### config.mk
export PLATFORM = asap7
export DESIGN_NAME = main_mem_grant_arbiter
export DESIGN_NICKNAME = d
export VERILOG_FILES = /design/src/rtl/main_mem_grant_arbiter.sv
export SDC_FILE = /design/constraint.sdc
export NUM_CORES = 1
export LEC_CHECK = 0
export ABC_AREA = 1
export ABC_CLOCK_PERIOD_IN_PS = 300
export BUFFER_PORTS_ARGS = -buffer_cell BUFx2_ASAP7_75t_R
export CAP_MARGIN = 20
export CORE_UTILIZATION = 57
export CORNER = TC
export DETAILED_ROUTE_END_ITERATION = 6
export PLACE_DENSITY = 0.87
export SYNTH_ARGS = -nofsm -noshare
export SYNTH_HDL_FRONTEND = slang
export SYNTH_SLANG_ARGS = --single-unit
### constraint.sdc
# times in ps, capacitances in fF
create_clock -name clk -period 300 [get_ports clk]
set_input_delay 30 -clock clk [delete_from_list [all_inputs] [get_ports clk]]
set_output_delay 30 -clock clk [all_outputs]
set_load 1 [all_outputs]
### src/rtl/main_mem_grant_arbiter.sv
// Registered round-robin owner arbiter for the shared main-memory port.
// Holds the grant while the owner keeps requesting, preempts after MAX_HOLD cycles under contention.
module main_mem_grant_arbiter #(
    parameter int N_REQ    = 3,
    parameter int MAX_HOLD = 16
) (
    input  logic                                     clk,
    input  logic                                     rst,
    input  logic [N_REQ-1:0]                         req,
    output logic [N_REQ-1:0]                         grant,
    output logic [((N_REQ > 1) ? $clog2(N_REQ) : 1)-1:0] grant_id,
    output logic                                     busy,
    output logic                                     preempt
);

    localparam int ID_W = (N_REQ > 1) ? $clog2(N_REQ) : 1;
    localparam int HC_W = (MAX_HOLD > 1) ? $clog2(MAX_HOLD) : 1;
    localparam logic [HC_W-1:0] HOLD_LAST = HC_W'(MAX_HOLD - 1);
    localparam logic [ID_W-1:0] ID_LAST   = ID_W'(N_REQ - 1);

    typedef enum logic [1:0] {
        ST_IDLE = 2'd0,
        ST_OWN  = 2'd1,
        ST_GAP  = 2'd2
    } state_t;

    state_t            state_r;
    logic [ID_W-1:0]   ptr_r;
    logic [HC_W-1:0]   hold_cnt_r;
    logic [N_REQ-1:0]  grant_r;
    logic [ID_W-1:0]   grant_id_r;
    logic              busy_r;
    logic              preempt_r;

    logic              found_s;
    logic [ID_W-1:0]   winner_s;
    logic              owner_req_s;
    logic              others_s;
    logic              timeout_s;

    function automatic logic [N_REQ-1:0] to_onehot(input logic [ID_W-1:0] idx);
        logic [N_REQ-1:0] v;
        v = {N_REQ{1'b0}};
        v[idx] = 1'b1;
        return v;
    endfunction

    function automatic logic [ID_W-1:0] next_idx(input logic [ID_W-1:0] idx);
        logic [ID_W-1:0] n;
        if (idx == ID_LAST) begin
            n = {ID_W{1'b0}};
        end else begin
            n = idx + {{(ID_W-1){1'b0}}, 1'b1};
        end
        return n;
    endfunction

    // Priority search starting at ptr_r, wrapping modulo N_REQ.
    always_comb begin
        int sum;
        found_s  = 1'b0;
        winner_s = {ID_W{1'b0}};
        sum      = 0;
        for (int i = 0; i < N_REQ; i++) begin
            sum = int'(ptr_r) + i;
            if (sum >= N_REQ) begin
                sum = sum - N_REQ;
            end else begin
                sum = sum;
            end
            if (!found_s && req[sum[ID_W-1:0]]) begin
                found_s  = 1'b1;
                winner_s = sum[ID_W-1:0];
            end else begin
                found_s  = found_s;
            end
        end
    end

    // Owner status: is it still requesting, is anyone else waiting, has its hold run out.
    always_comb begin
        owner_req_s = req[grant_id_r];
        others_s    = |(req & ~grant_r);
        timeout_s   = (hold_cnt_r == HOLD_LAST);
    end

    // Arbiter FSM; every output is a register updated here.
    always_ff @(posedge clk or negedge rst) begin
        if (!rst) begin
            state_r    <= ST_IDLE;
            ptr_r      <= {ID_W{1'b0}};
            hold_cnt_r <= {HC_W{1'b0}};
            grant_r    <= {N_REQ{1'b0}};
            grant_id_r <= {ID_W{1'b0}};
            busy_r     <= 1'b0;
            preempt_r  <= 1'b0;
        end else begin
            preempt_r <= 1'b0;
            case (state_r)
                // GAP arbitrates directly so a waiting core loses only the one dead cycle.
                ST_IDLE, ST_GAP: begin
                    hold_cnt_r <= {HC_W{1'b0}};
                    if (found_s) begin
                        grant_r    <= to_onehot(winner_s);
                        grant_id_r <= winner_s;
                        busy_r     <= 1'b1;
                        state_r    <= ST_OWN;
                    end else begin
                        grant_r    <= {N_REQ{1'b0}};
                        grant_id_r <= {ID_W{1'b0}};
                        busy_r     <= 1'b0;
                        state_r    <= ST_IDLE;
                    end
                end
                ST_OWN: begin
                    if (!owner_req_s || (timeout_s && others_s)) begin
                        // A release on the timeout edge is a plain release, not a preemption.
                        preempt_r  <= owner_req_s;
                        grant_r    <= {N_REQ{1'b0}};
                        grant_id_r <= {ID_W{1'b0}};
                        busy_r     <= 1'b0;
                        ptr_r      <= next_idx(grant_id_r);
                        hold_cnt_r <= {HC_W{1'b0}};
                        state_r    <= ST_GAP;
                    end else begin
                        if (timeout_s) begin
                            hold_cnt_r <= hold_cnt_r;
                        end else begin
                            hold_cnt_r <= hold_cnt_r + {{(HC_W-1){1'b0}}, 1'b1};
                        end
                        state_r <= ST_OWN;
                    end
                end
                default: begin
                    state_r    <= ST_IDLE;
                    ptr_r      <= {ID_W{1'b0}};
                    hold_cnt_r <= {HC_W{1'b0}};
                    grant_r    <= {N_REQ{1'b0}};
                    grant_id_r <= {ID_W{1'b0}};
                    busy_r     <= 1'b0;
                end
            endcase
        end
    end

    assign grant    = grant_r;
    assign grant_id = grant_id_r;
    assign busy     = busy_r;
    assign preempt  = preempt_r;

endmodule

==> impl_metrics.csv, run 1 <==
group,metric,value,unit
grt,grt_pass1_wl,377,um
grt,use_m4,2.66,%
synthesis,async_reset_ff_share,100,%
setup_path,crit_fanout,5,
grt,gr-total-overflow,0,
route,drt-total-wl,217,um
floorplan,die_area,47.0,um2
synthesis,yosys.area_share.simple,30.7,%
clock_tree,htree_levels,1,
cells_and_area,antennaDiodeCount,0,
floorplan,io_pins,12,
setup_path,crit_type,"flip-flop to flip-flop",
placed_design,post_dp_cell_area,15.3,um2
clock_tree,cts_num_sinks,13,
synthesis,yosys_register_bits,13,
timing,fin_worst_skew,3.80,ps
floorplan,die_w,6.86,um
placed_design,dp_hpwl,175,um
route,route.detailed.drc,0,
route,dr.pass1.iters,3,
cells_and_area,fillers,106,
synthesis,synth_flop_cell,"DFFASRHQNx1",
timing,whs,16.0,ps
clock_tree,cts.clk_slew.worst_paths,27,ps
setup_path,cp-start-kind,"flip-flop",
clock_tree,clk_latency,43,ps
timing,finalHoldViolations,0,
clock_tree,cts_buffer_depth,2,
cells_and_area,finalNetCount,131,
synthesis,synth_warnings,1,
clock_tree,cts_tree,"done",
cells_and_area,area_growth,18.7,%
clock_tree,cts_resized,0,
synthesis,synth_comb_area_leader,"simple AND/OR/NAND/NOR gates",
setup_path,r2r_cells,9,
route,viasPerCell,5.65,
timing,tns,0,ps
placed_design,gp_congestion,0.503,
synthesis,synth_cells,99,
synthesis,synth_fa_ha_area_share,0,%
pwr,power,317,uW
timing,tightest_slew,75.7,ps
synthesis,seq_area_frac_synth,36.6,%
route,ant_nets,0,
timing,setup_viol,0,
synthesis,avgSynthCellArea,0.136,um2
synthesis,synth_xor_area_share,1.19,%
placed_design,portBuffers,11,
timing,fmax,3650,MHz
synthesis,synth_area,13.5,um2
floorplan,rows,17,
pwr,leakage,10.2,nW
timing,period_minus_slack,274,ps
grt,grt_pass1_vias,847,
timing,finalCritPeriodShare,91.4,%
timing,rsz0062_at_grt,"false",
cells_and_area,drive_above_1_share,30.4,%
min_path,min_path_type,"input port to async pin",
synthesis,yosysUniqueCellTypes,28,
pwr,pwr_density_cell,19900,nW/um2
status,outcome,"finished clean",
grt,grtUsagem3,12.0,%
route,wl_per_cell,1.36,um
clock_tree,cts_buffers,3,
timing,maxSlewHeadroom,76.3,%
cells_and_area,fin_area,16.0,um2
timing,setup_slack,25.9,ps
job,cap_violations,0,
floorplan,core_area,22.1,um2
placed_design,place_ws,25.2,ps
grt,grt.busiest_layer,"M2",
route,drt_iter0_markers,4,
clock_tree,clockRootBuffer,"BUFx2",
setup_path,cp.arrival,299,ps
floorplan,start_util,61.0,%
route,vias,898,
pwr,vdd_drop_max,0.00687,V
timing,maxSlewViolCount,0,
setup_path,end_kind,"flip-flop",
floorplan,die_h,6.86,um
grt,grt_usage,6.09,%
grt,m2_usage,13.2,%
synthesis,synth_compound_area_share,20.8,%
grt,grt_max_degree,14,
setup_path,critPathRequiredTime,325,ps
[placed cells by master, fill, tap and decap left out]
master / n
XNOR2x2: 1
OR3x1: 2
AND2x4: 1
AND2x2: 3
OA21x2: 2
NAND3x1: 4
AOI211x1: 2
BUFx10: 1
OA31x2: 1
BUFx3: 1
INVx2: 3
NAND2x2: 4
DFFASRHQNx1: 13
TIEHIx1: 13
OR3x2: 1
AOI22x1: 1
INVx1: 14
AND3x1: 5
AO22x1: 1
OR2x2: 1
OAI21x1: 12
INVx4: 1
NOR2x2: 1
AOI21x1: 3
NAND2x1: 8
OR5x1: 2
BUFx2: 17
NOR2x1: 7
[cell usage after synthesis, types with 2 or more instances]
cell	count	area, um2
INVx1	14	0.612
DFFASRHQNx1	13	4.93
OAI21x1	12	1.40
NAND2x1	8	0.700
NOR2x1	7	0.612
AND3x1	5	0.437
NAND2x2	4	0.583
NAND3x1	4	0.642
AND2x2	3	0.262
AOI21x1	3	0.350
INVx2	3	0.175
AOI211x1	2	0.350
BUFx2	2	0.146
BUFx6f	2	0.292
OA21x2	2	0.204
OR3x1	2	0.175
OR5x1	2	0.233
[power by group]
group	switching (mW)	internal [mW]
clock network	0.0179	0.0242
logic	0.109	0.0735
registers	0.0237	0.0692
total	0.150	0.167
[state kept, by name, summed over array words and instances (netlist names)]
| register | count |
|---|---|
| grant | 2 |
| grant_id | 1 |
| busy | 1 |
| preempt | 1 |
| ptr_r | 2 |
| hold_cnt_r | 4 |
| state_r | 2 |
[repair_timing]
item | in CTS | in global routing
setup buffers | 0 | 0
endpoints found under the hold margin | 13 | 0
hold buffers | 3 | 0
[final timing paths]
| path | startpoint | to | slack, ps |
|---|---|---|---|
| setup / recovery | ptr_r[0] | grant[2] | 26 |
| hold / removal | rst | hold_cnt_r[0] | 16 |
| setup reg to reg | ptr_r[0] | grant[2] | 26 |
| hold reg to reg | busy | busy | 57 |
| max in group asynchronous | rst | hold_cnt_r[1] | 231 |
| min in group clk | req[2] | grant[2] | 40 |
[metal layers]
layer  wire [um]  vias to the layer above  part of all wire, %
M4            15                        9                  6.9
M3           107                       49                   49
M2            85                      484                   39
M1             -                      356                    -
M5             8                        0                  3.7
M6             0                        0                    0
M7             0                        -                    0
[metrics by stage]
| step | std cells | utilization, % |
|---|---|---|
| floorplan | 111 | - |
| detailed placement | 152 | 69.5 |
| global route | 159 | 72.4 |
| CTS | 159 | 72.4 |
| finish | 159 | 72.4 |
| global placement | 152 | 69.5 |
[kinds of logic after synthesis]
logic type,after synthesis
AND/OR/NAND/NOR,39
other,1
AO/OA/AOI/OAI,22
buffers and inverters,23
flip-flops,13
XOR/XNOR,1
[area by class of cell]
type | count | area [um2] | area share, %
flip-flops and latches | 13 | 4.93 | 30.8
repair buffers | 15 | 1.11 | 6.93
multi-input cells | 62 | 7.09 | 44.3
inverters | 18 | 0.875 | 5.47
tie cells | 13 | 0.569 | 3.56
clock buffers | 4 | 0.423 | 2.65
well taps | 34 | 0.991 | 6.20
[worst max-delay path, cell delays in order, from the launching register on]
cell,delay [ps]
DFFASRHQNx1,91
INVx4,26
NOR2x2,24
NOR2x1,22
NAND2x1,13
NAND2x1,25
NAND2x2,14
OAI21x1,15
OAI21x1,13
OAI21x1,10
Note: power is estimated with default switching activity, not from simulation.
==> run 2: changes to the inputs <==
- ABC_AREA: 1 -> not set
- CORE_UTILIZATION: 57 -> 55
- PLACE_DENSITY: 0.87 -> 0.85
==> impl_metrics.csv, run 2 <==
group,metric,value,unit
timing,finalCritPeriodShare,87.8,%
pwr,p_seq_share,39.4,%
pwr,pwr_density_cell,16700,nW/um2
cells_and_area,fillers,105,
cells_and_area,drive_above_1_share,33.3,%
clock_tree,clk_latency,42,ps
setup_path,critPathRequiredTime,336,ps
timing,setup_slack,36.7,ps
timing,rsz0062_at_grt,"false",
cells_and_area,largest_reg_flops,4,
route,ant_nets,0,
cells_and_area,fin_util,68.6,%
cells_and_area,final_common_cell,"BUFx2",
route,dr.pass1.iters,4,
timing,setup_viol,0,
synthesis,yosysUniqueCellTypes,26,
cells_and_area,antennaDiodeCount,0,
clock_tree,htree_levels,1,
timing,fin_worst_skew,3.34,ps
timing,maxSlewViolCount,0,
setup_path,cp.arrival,299,ps
grt,grt_max_degree,14,
route,route.detailed.drc,0,
pwr,vdd_drop_max,0.00598,V
clock_tree,cts_tree,"done",
timing,finalHoldViolations,0,
synthesis,synth_top_area_share,42.9,%
clock_tree,cts.clk_slew.worst_paths,25,ps
timing,fmax,3800,MHz
route,drt_iter0_markers,39,
timing,tightest_slew,75.3,ps
floorplan,die_h,6.57,um
status,outcome,"finished clean",
clock_tree,clockRootBuffer,"BUFx2",
clock_tree,cts_num_sinks,13,
synthesis,avgSynthCellArea,0.149,um2
clock_tree,cts_buffers,3,
timing,tns,0,ps
floorplan,rows,16,
synthesis,synth_flop_cell,"DFFASRHQNx1",
setup_path,cp-start-kind,"flip-flop",
floorplan,die_area,43.1,um2
route,viasPerCell,6.15,
cells_and_area,stdcell_count,131,
placed_design,place_ws,40.2,ps
grt,grt_usage,6.10,%
synthesis,synth.most_common_cell,"DFFASRHQNx1",
setup_path,crit_fanout,8,
grt,grt_pass1_wl,324,um
route,wl_per_cell,1.50,um
cells_and_area,top_register,"hold_cnt_r",
route,drt-total-wl,197,um
pwr,intPower,132,uW
clock_tree,cts_setup_buffers,0,
cells_and_area,final-seq-area,4.93,um2
setup_path,end_kind,"flip-flop",
placed_design,dp_hpwl,150,um
floorplan,die_w,6.57,um
timing,maxSlewHeadroom,76.5,%
pwr,p_comb_share,47.2,%
pwr,p_switching,92.5,uW
synthesis,synth_top_cell_by_area,"DFFASRHQNx1",
floorplan,start_util,58.6,%
cells_and_area,finalNetCount,105,
pwr,leakage,7.60,nW
synthesis,synthTopCellsByCount,"DFFASRHQNx1, INVx1",
synthesis,seq_area_frac_synth,42.9,%
placed_design,placedCellCount,125,
clock_tree,cts_buffer_depth,2,
pwr,clockPowerShare,13.4,%
floorplan,io_pins,12,
grt,gr-total-overflow,0,
grt,grt_pass1_vias,728,
cells_and_area,mostFrequentLayoutCells,"BUFx2, DFFASRHQNx1, TIEHIx1",
synthesis,synth_cells,77,
clock_tree,cts_resized,0,
setup_path,crit_type,"flip-flop to flip-flop",
synthesis,async_reset_ff_share,100,%
min_path,min_path_type,"input port to async pin",
route,vias,805,
placed_design,portBuffers,11,
synthesis,synth_area,11.5,um2
synthesis,yosys_register_bits,13,
cells_and_area,multi_input_area,5.25,um2
cells_and_area,area_growth,17.2,%
job,cap_violations,0,
floorplan,core_area,19.6,um2
synthesis,synth_area_leaders,"DFFASRHQNx1, INVx1, OA211x2, BUFx6f, OA31x2",
timing,period_minus_slack,263,ps
pwr,switching_share,41.2,%
placed_design,gp_congestion,0.478,
synthesis,synth_warnings,1,
-- run 2: per-layer routing --
layer	wire length, um	vias up	global-route usage (%)
M4	23	9	2.08
M5	8	0	2.94
M3	94	64	11.7
M1	-	298	-
M6	0	0	0
M7	0	-	0
M2	70	434	13.3
-- run 2: repair_timing --
| action | 4_1_cts | 5_1_grt |
|---|---|---|
| endpoints found under the hold margin | 13 | 1 |
| setup endpoints to repair | 0 | 0 |
| hold buffers | 1 | 1 |
-- run 2: cell families after synthesis --
kind of cell           count (synthesis)  synth area share (%)
other                                  1                 0.381
and+or+nand+nor                       24                  21.9
DFF                                   13                  42.9
buffers and inverters                 19                  10.9
AOI/OAI and AO/OA                     20                  23.9
-- run 2: worst paths after layout --
check / start / end / slack, ps / cells after the start
worst min register to register: busy / busy / 70 / 2
min in group clk: req[2] / grant[2] / 19 / 2
worst min-delay path: rst / state_r[1] / 16 / 3
max in group asynchronous: rst / hold_cnt_r[2] / 265 / 3
worst max register to register: grant[2] / hold_cnt_r[2] / 37 / 4
worst max-delay path: grant[2] / hold_cnt_r[2] / 37 / 4
-- run 2: power groups by stage --
| stage | clock network [mW] | logic (mW) | registers, mW |
|---|---|---|---|
| 2_1_floorplan | 0 | 0.101 | 0.0798 |
| 3_3_place_gp | 0 | 0.103 | 0.0887 |
| 3_5_place_dp | 0 | 0.105 | 0.0894 |
| 4_1_cts | 0.0299 | 0.105 | 0.0881 |
| 5_1_grt | 0.0325 | 0.110 | 0.0901 |
| 6_report | 0.0301 | 0.106 | 0.0886 |
-- run 2: per-stage QoR --
step / hold slack [ps] / power [mW] / area [um2]
after detailed placement: 36.3 / 0.194 / 13.0
after global routing: 15.5 / 0.233 / 13.4
after floorplan: 8.84 / 0.180 / 12.0
after CTS: 2.07 / 0.223 / 13.4
final: 15.9 / 0.225 / 13.4
after global placement: 36.4 / 0.192 / 13.0
-- run 2: final cells by class --
class | instances | share of cell area [%]
clock buffer | 4 | 2.17
inverter | 12 | 3.90
multi-input combinational | 44 | 39.0
sequential | 13 | 36.7
tap | 32 | 6.94
tie | 13 | 4.23
timing repair buffer | 13 | 7.05
-- run 2: worst max-delay path: stages (launching register included) --
cell and delay (ps):
DFFASRHQNx1 84, AO222x2 33, AND4x1 61, NOR3x2 33
OA211x2 45
==> run 3: changes to the inputs <==
- CELL_PAD_IN_SITES_DETAIL_PLACEMENT: not set -> 1
- CELL_PAD_IN_SITES_GLOBAL_PLACEMENT: not set -> 1
- CORE_UTILIZATION: 55 -> 45
- PLACE_DENSITY: 0.85 -> 0.86
==> impl_metrics.csv, run 3 (synthesized netlist as in run 2, its figures left out) <==
group,metric,value,unit
timing,fin_worst_skew,2.75,ps
cells_and_area,largest_reg_flops,4,
timing,rsz0062_at_grt,"false",
timing,tightest_slew,77.9,ps
clock_tree,cts_tree,"done",
timing,tns,0,ps
cells_and_area,final_common_cell,"BUFx2",
grt,grt_max_degree,14,
clock_tree,cts_buffer_depth,2,
timing,maxSlewViolCount,0,
cells_and_area,antennaDiodeCount,0,
floorplan,die_area,49.7,um2
grt,grt_pass1_wl,374,um
timing,finalHoldViolations,0,
route,viasPerCell,5.91,
clock_tree,cts_buffers,3,
timing,period_minus_slack,263,ps
cells_and_area,area_growth,17.5,%
placed_design,placedCellCount,129,
route,wl_m2,89,um
floorplan,die_h,7.05,um
floorplan,start_util,47.0,%
clock_tree,htree_levels,1,
route,route.detailed.drc,0,
setup_path,cp_top_family,"compound AO/OA/AOI/OAI gates",
timing,finalCritPeriodShare,87.8,%
grt,grt_usage,5.90,%
route,drt-total-wl,215,um
clock_tree,cts.clk_slew.worst_paths,24,ps
route,vias,792,
timing,maxSlewHeadroom,75.7,%
route,wl_m4,13,um
floorplan,io_pins,12,
status,outcome,"finished clean",
placed_design,gp_congestion,0.457,
timing,setup_viol,0,
clock_tree,cts_resized,0,
route,ant_nets,0,
pwr,pwr_density_cell,16700,nW/um2
cells_and_area,drive_above_1_share,32.7,%
route,top_layer,"M5",
pwr,leakage,7.54,nW
grt,gr-total-overflow,0,
timing,fmax,3800,MHz
setup_path,end_kind,"flip-flop",
pwr,power,225,uW
floorplan,rows,18,
clock_tree,clockRootBuffer,"BUFx2",
clock_tree,cts_num_sinks,13,
route,dr.pass1.iters,2,
setup_path,cp.arrival,288,ps
placed_design,portBuffers,11,
min_path,min_path_type,"input port to async pin",
floorplan,core_area,24.4,um2
cells_and_area,stdcell_count,134,
setup_path,critPathRequiredTime,325,ps
setup_path,critPathMaxStageDelay,84,ps
timing,setup_slack,36.6,ps
setup_path,crit_buf_inv,0,
grt,grt_pass1_vias,792,
placed_design,dp_hpwl,167,um
cells_and_area,fin_util,55.3,%
setup_path,crit_fanout,7,
cells_and_area,mostFrequentLayoutCells,"BUFx2, DFFASRHQNx1, TIEHIx1",
setup_path,cp-start-kind,"flip-flop",
cells_and_area,top_register,"hold_cnt_r",
job,cap_violations,0,
clock_tree,clk_latency,41,ps
placed_design,place_ws,38.8,ps
setup_path,critical_path.cell_chain,"AO222x2 -> AND4x1 -> NOR3x1 -> AO221x2",
route,drt_iter0_markers,27,
floorplan,die_w,7.05,um
route,wl_per_cell,1.60,um
setup_path,crit_slowest_cell,"DFFASRHQNx1",
route,wl_m3,104,um
pwr,vdd_drop_max,0.00639,V
cells_and_area,finalNetCount,104,
setup_path,crit_type,"flip-flop to flip-flop",
-- run 3: cell types whose count changed in the layout (fill, tap and decap cells not counted) --
| cell | change |
|---|---|
| BUFx2 | -1 |
-- run 3: power by group --
group | internal [mW] | switching [mW]
logic | 0.0538 | 0.0520
clock network | 0.0135 | 0.0162
registers | 0.0646 | 0.0244
total | 0.132 | 0.0926
-- run 3: worst register-to-register path, stage by stage, from the launching register on --
cell         delay (ps)
DFFASRHQNx1          84
AO222x2              53
AND4x1               41
NOR3x1               31
AO221x2              38
-- run 3: per-stage QoR --
step | hold WS, ps | cell area, um2
2_1_floorplan | 8.84 | 12.0
3_3_place_gp | 36.3 | 13.1
3_5_place_dp | 36.7 | 13.1
4_1_cts | 2.81 | 13.5
5_1_grt | 2.95 | 13.5
6_report | 2.40 | 13.5
-- run 3: final cells by class --
class	instances	area [um2]
Inverter	12	0.525
Fill cell	174	10.9
Tie cell	13	0.569
Timing Repair Buffer	12	0.875
Sequential cell	13	4.93
Tap cell	36	1.05
Multi-Input combinational cell	44	5.25
Clock buffer	4	0.292
-- run 3: what timing repair did --
action,in CTS,in global routing
hold buffers,1,0
setup buffers,0,0
endpoints found under the setup margin,0,0
hold endpoints to repair,13,0
-- run 3: worst paths after layout --
path                               start       endpoint  slack, ps  depth (start not counted)
setup reg to reg                grant[2]       ptr_r[1]         37                          4
max in group asynchronous            rst  hold_cnt_r[1]        280                          2
hold / removal                       rst        preempt          2                          2
setup / recovery                grant[2]       ptr_r[1]         37                          4
min in group clk                  req[2]       grant[2]         21                          2
hold reg to reg            hold_cnt_r[3]  hold_cnt_r[3]         69                          1
-- run 3: metal layers --
layer,global-route usage (%),up-vias
M4,1.25,7
M5,2.65,0
M1,-,296
M2,13.9,454
M3,11.2,35
M6,0,0
M7,0,-
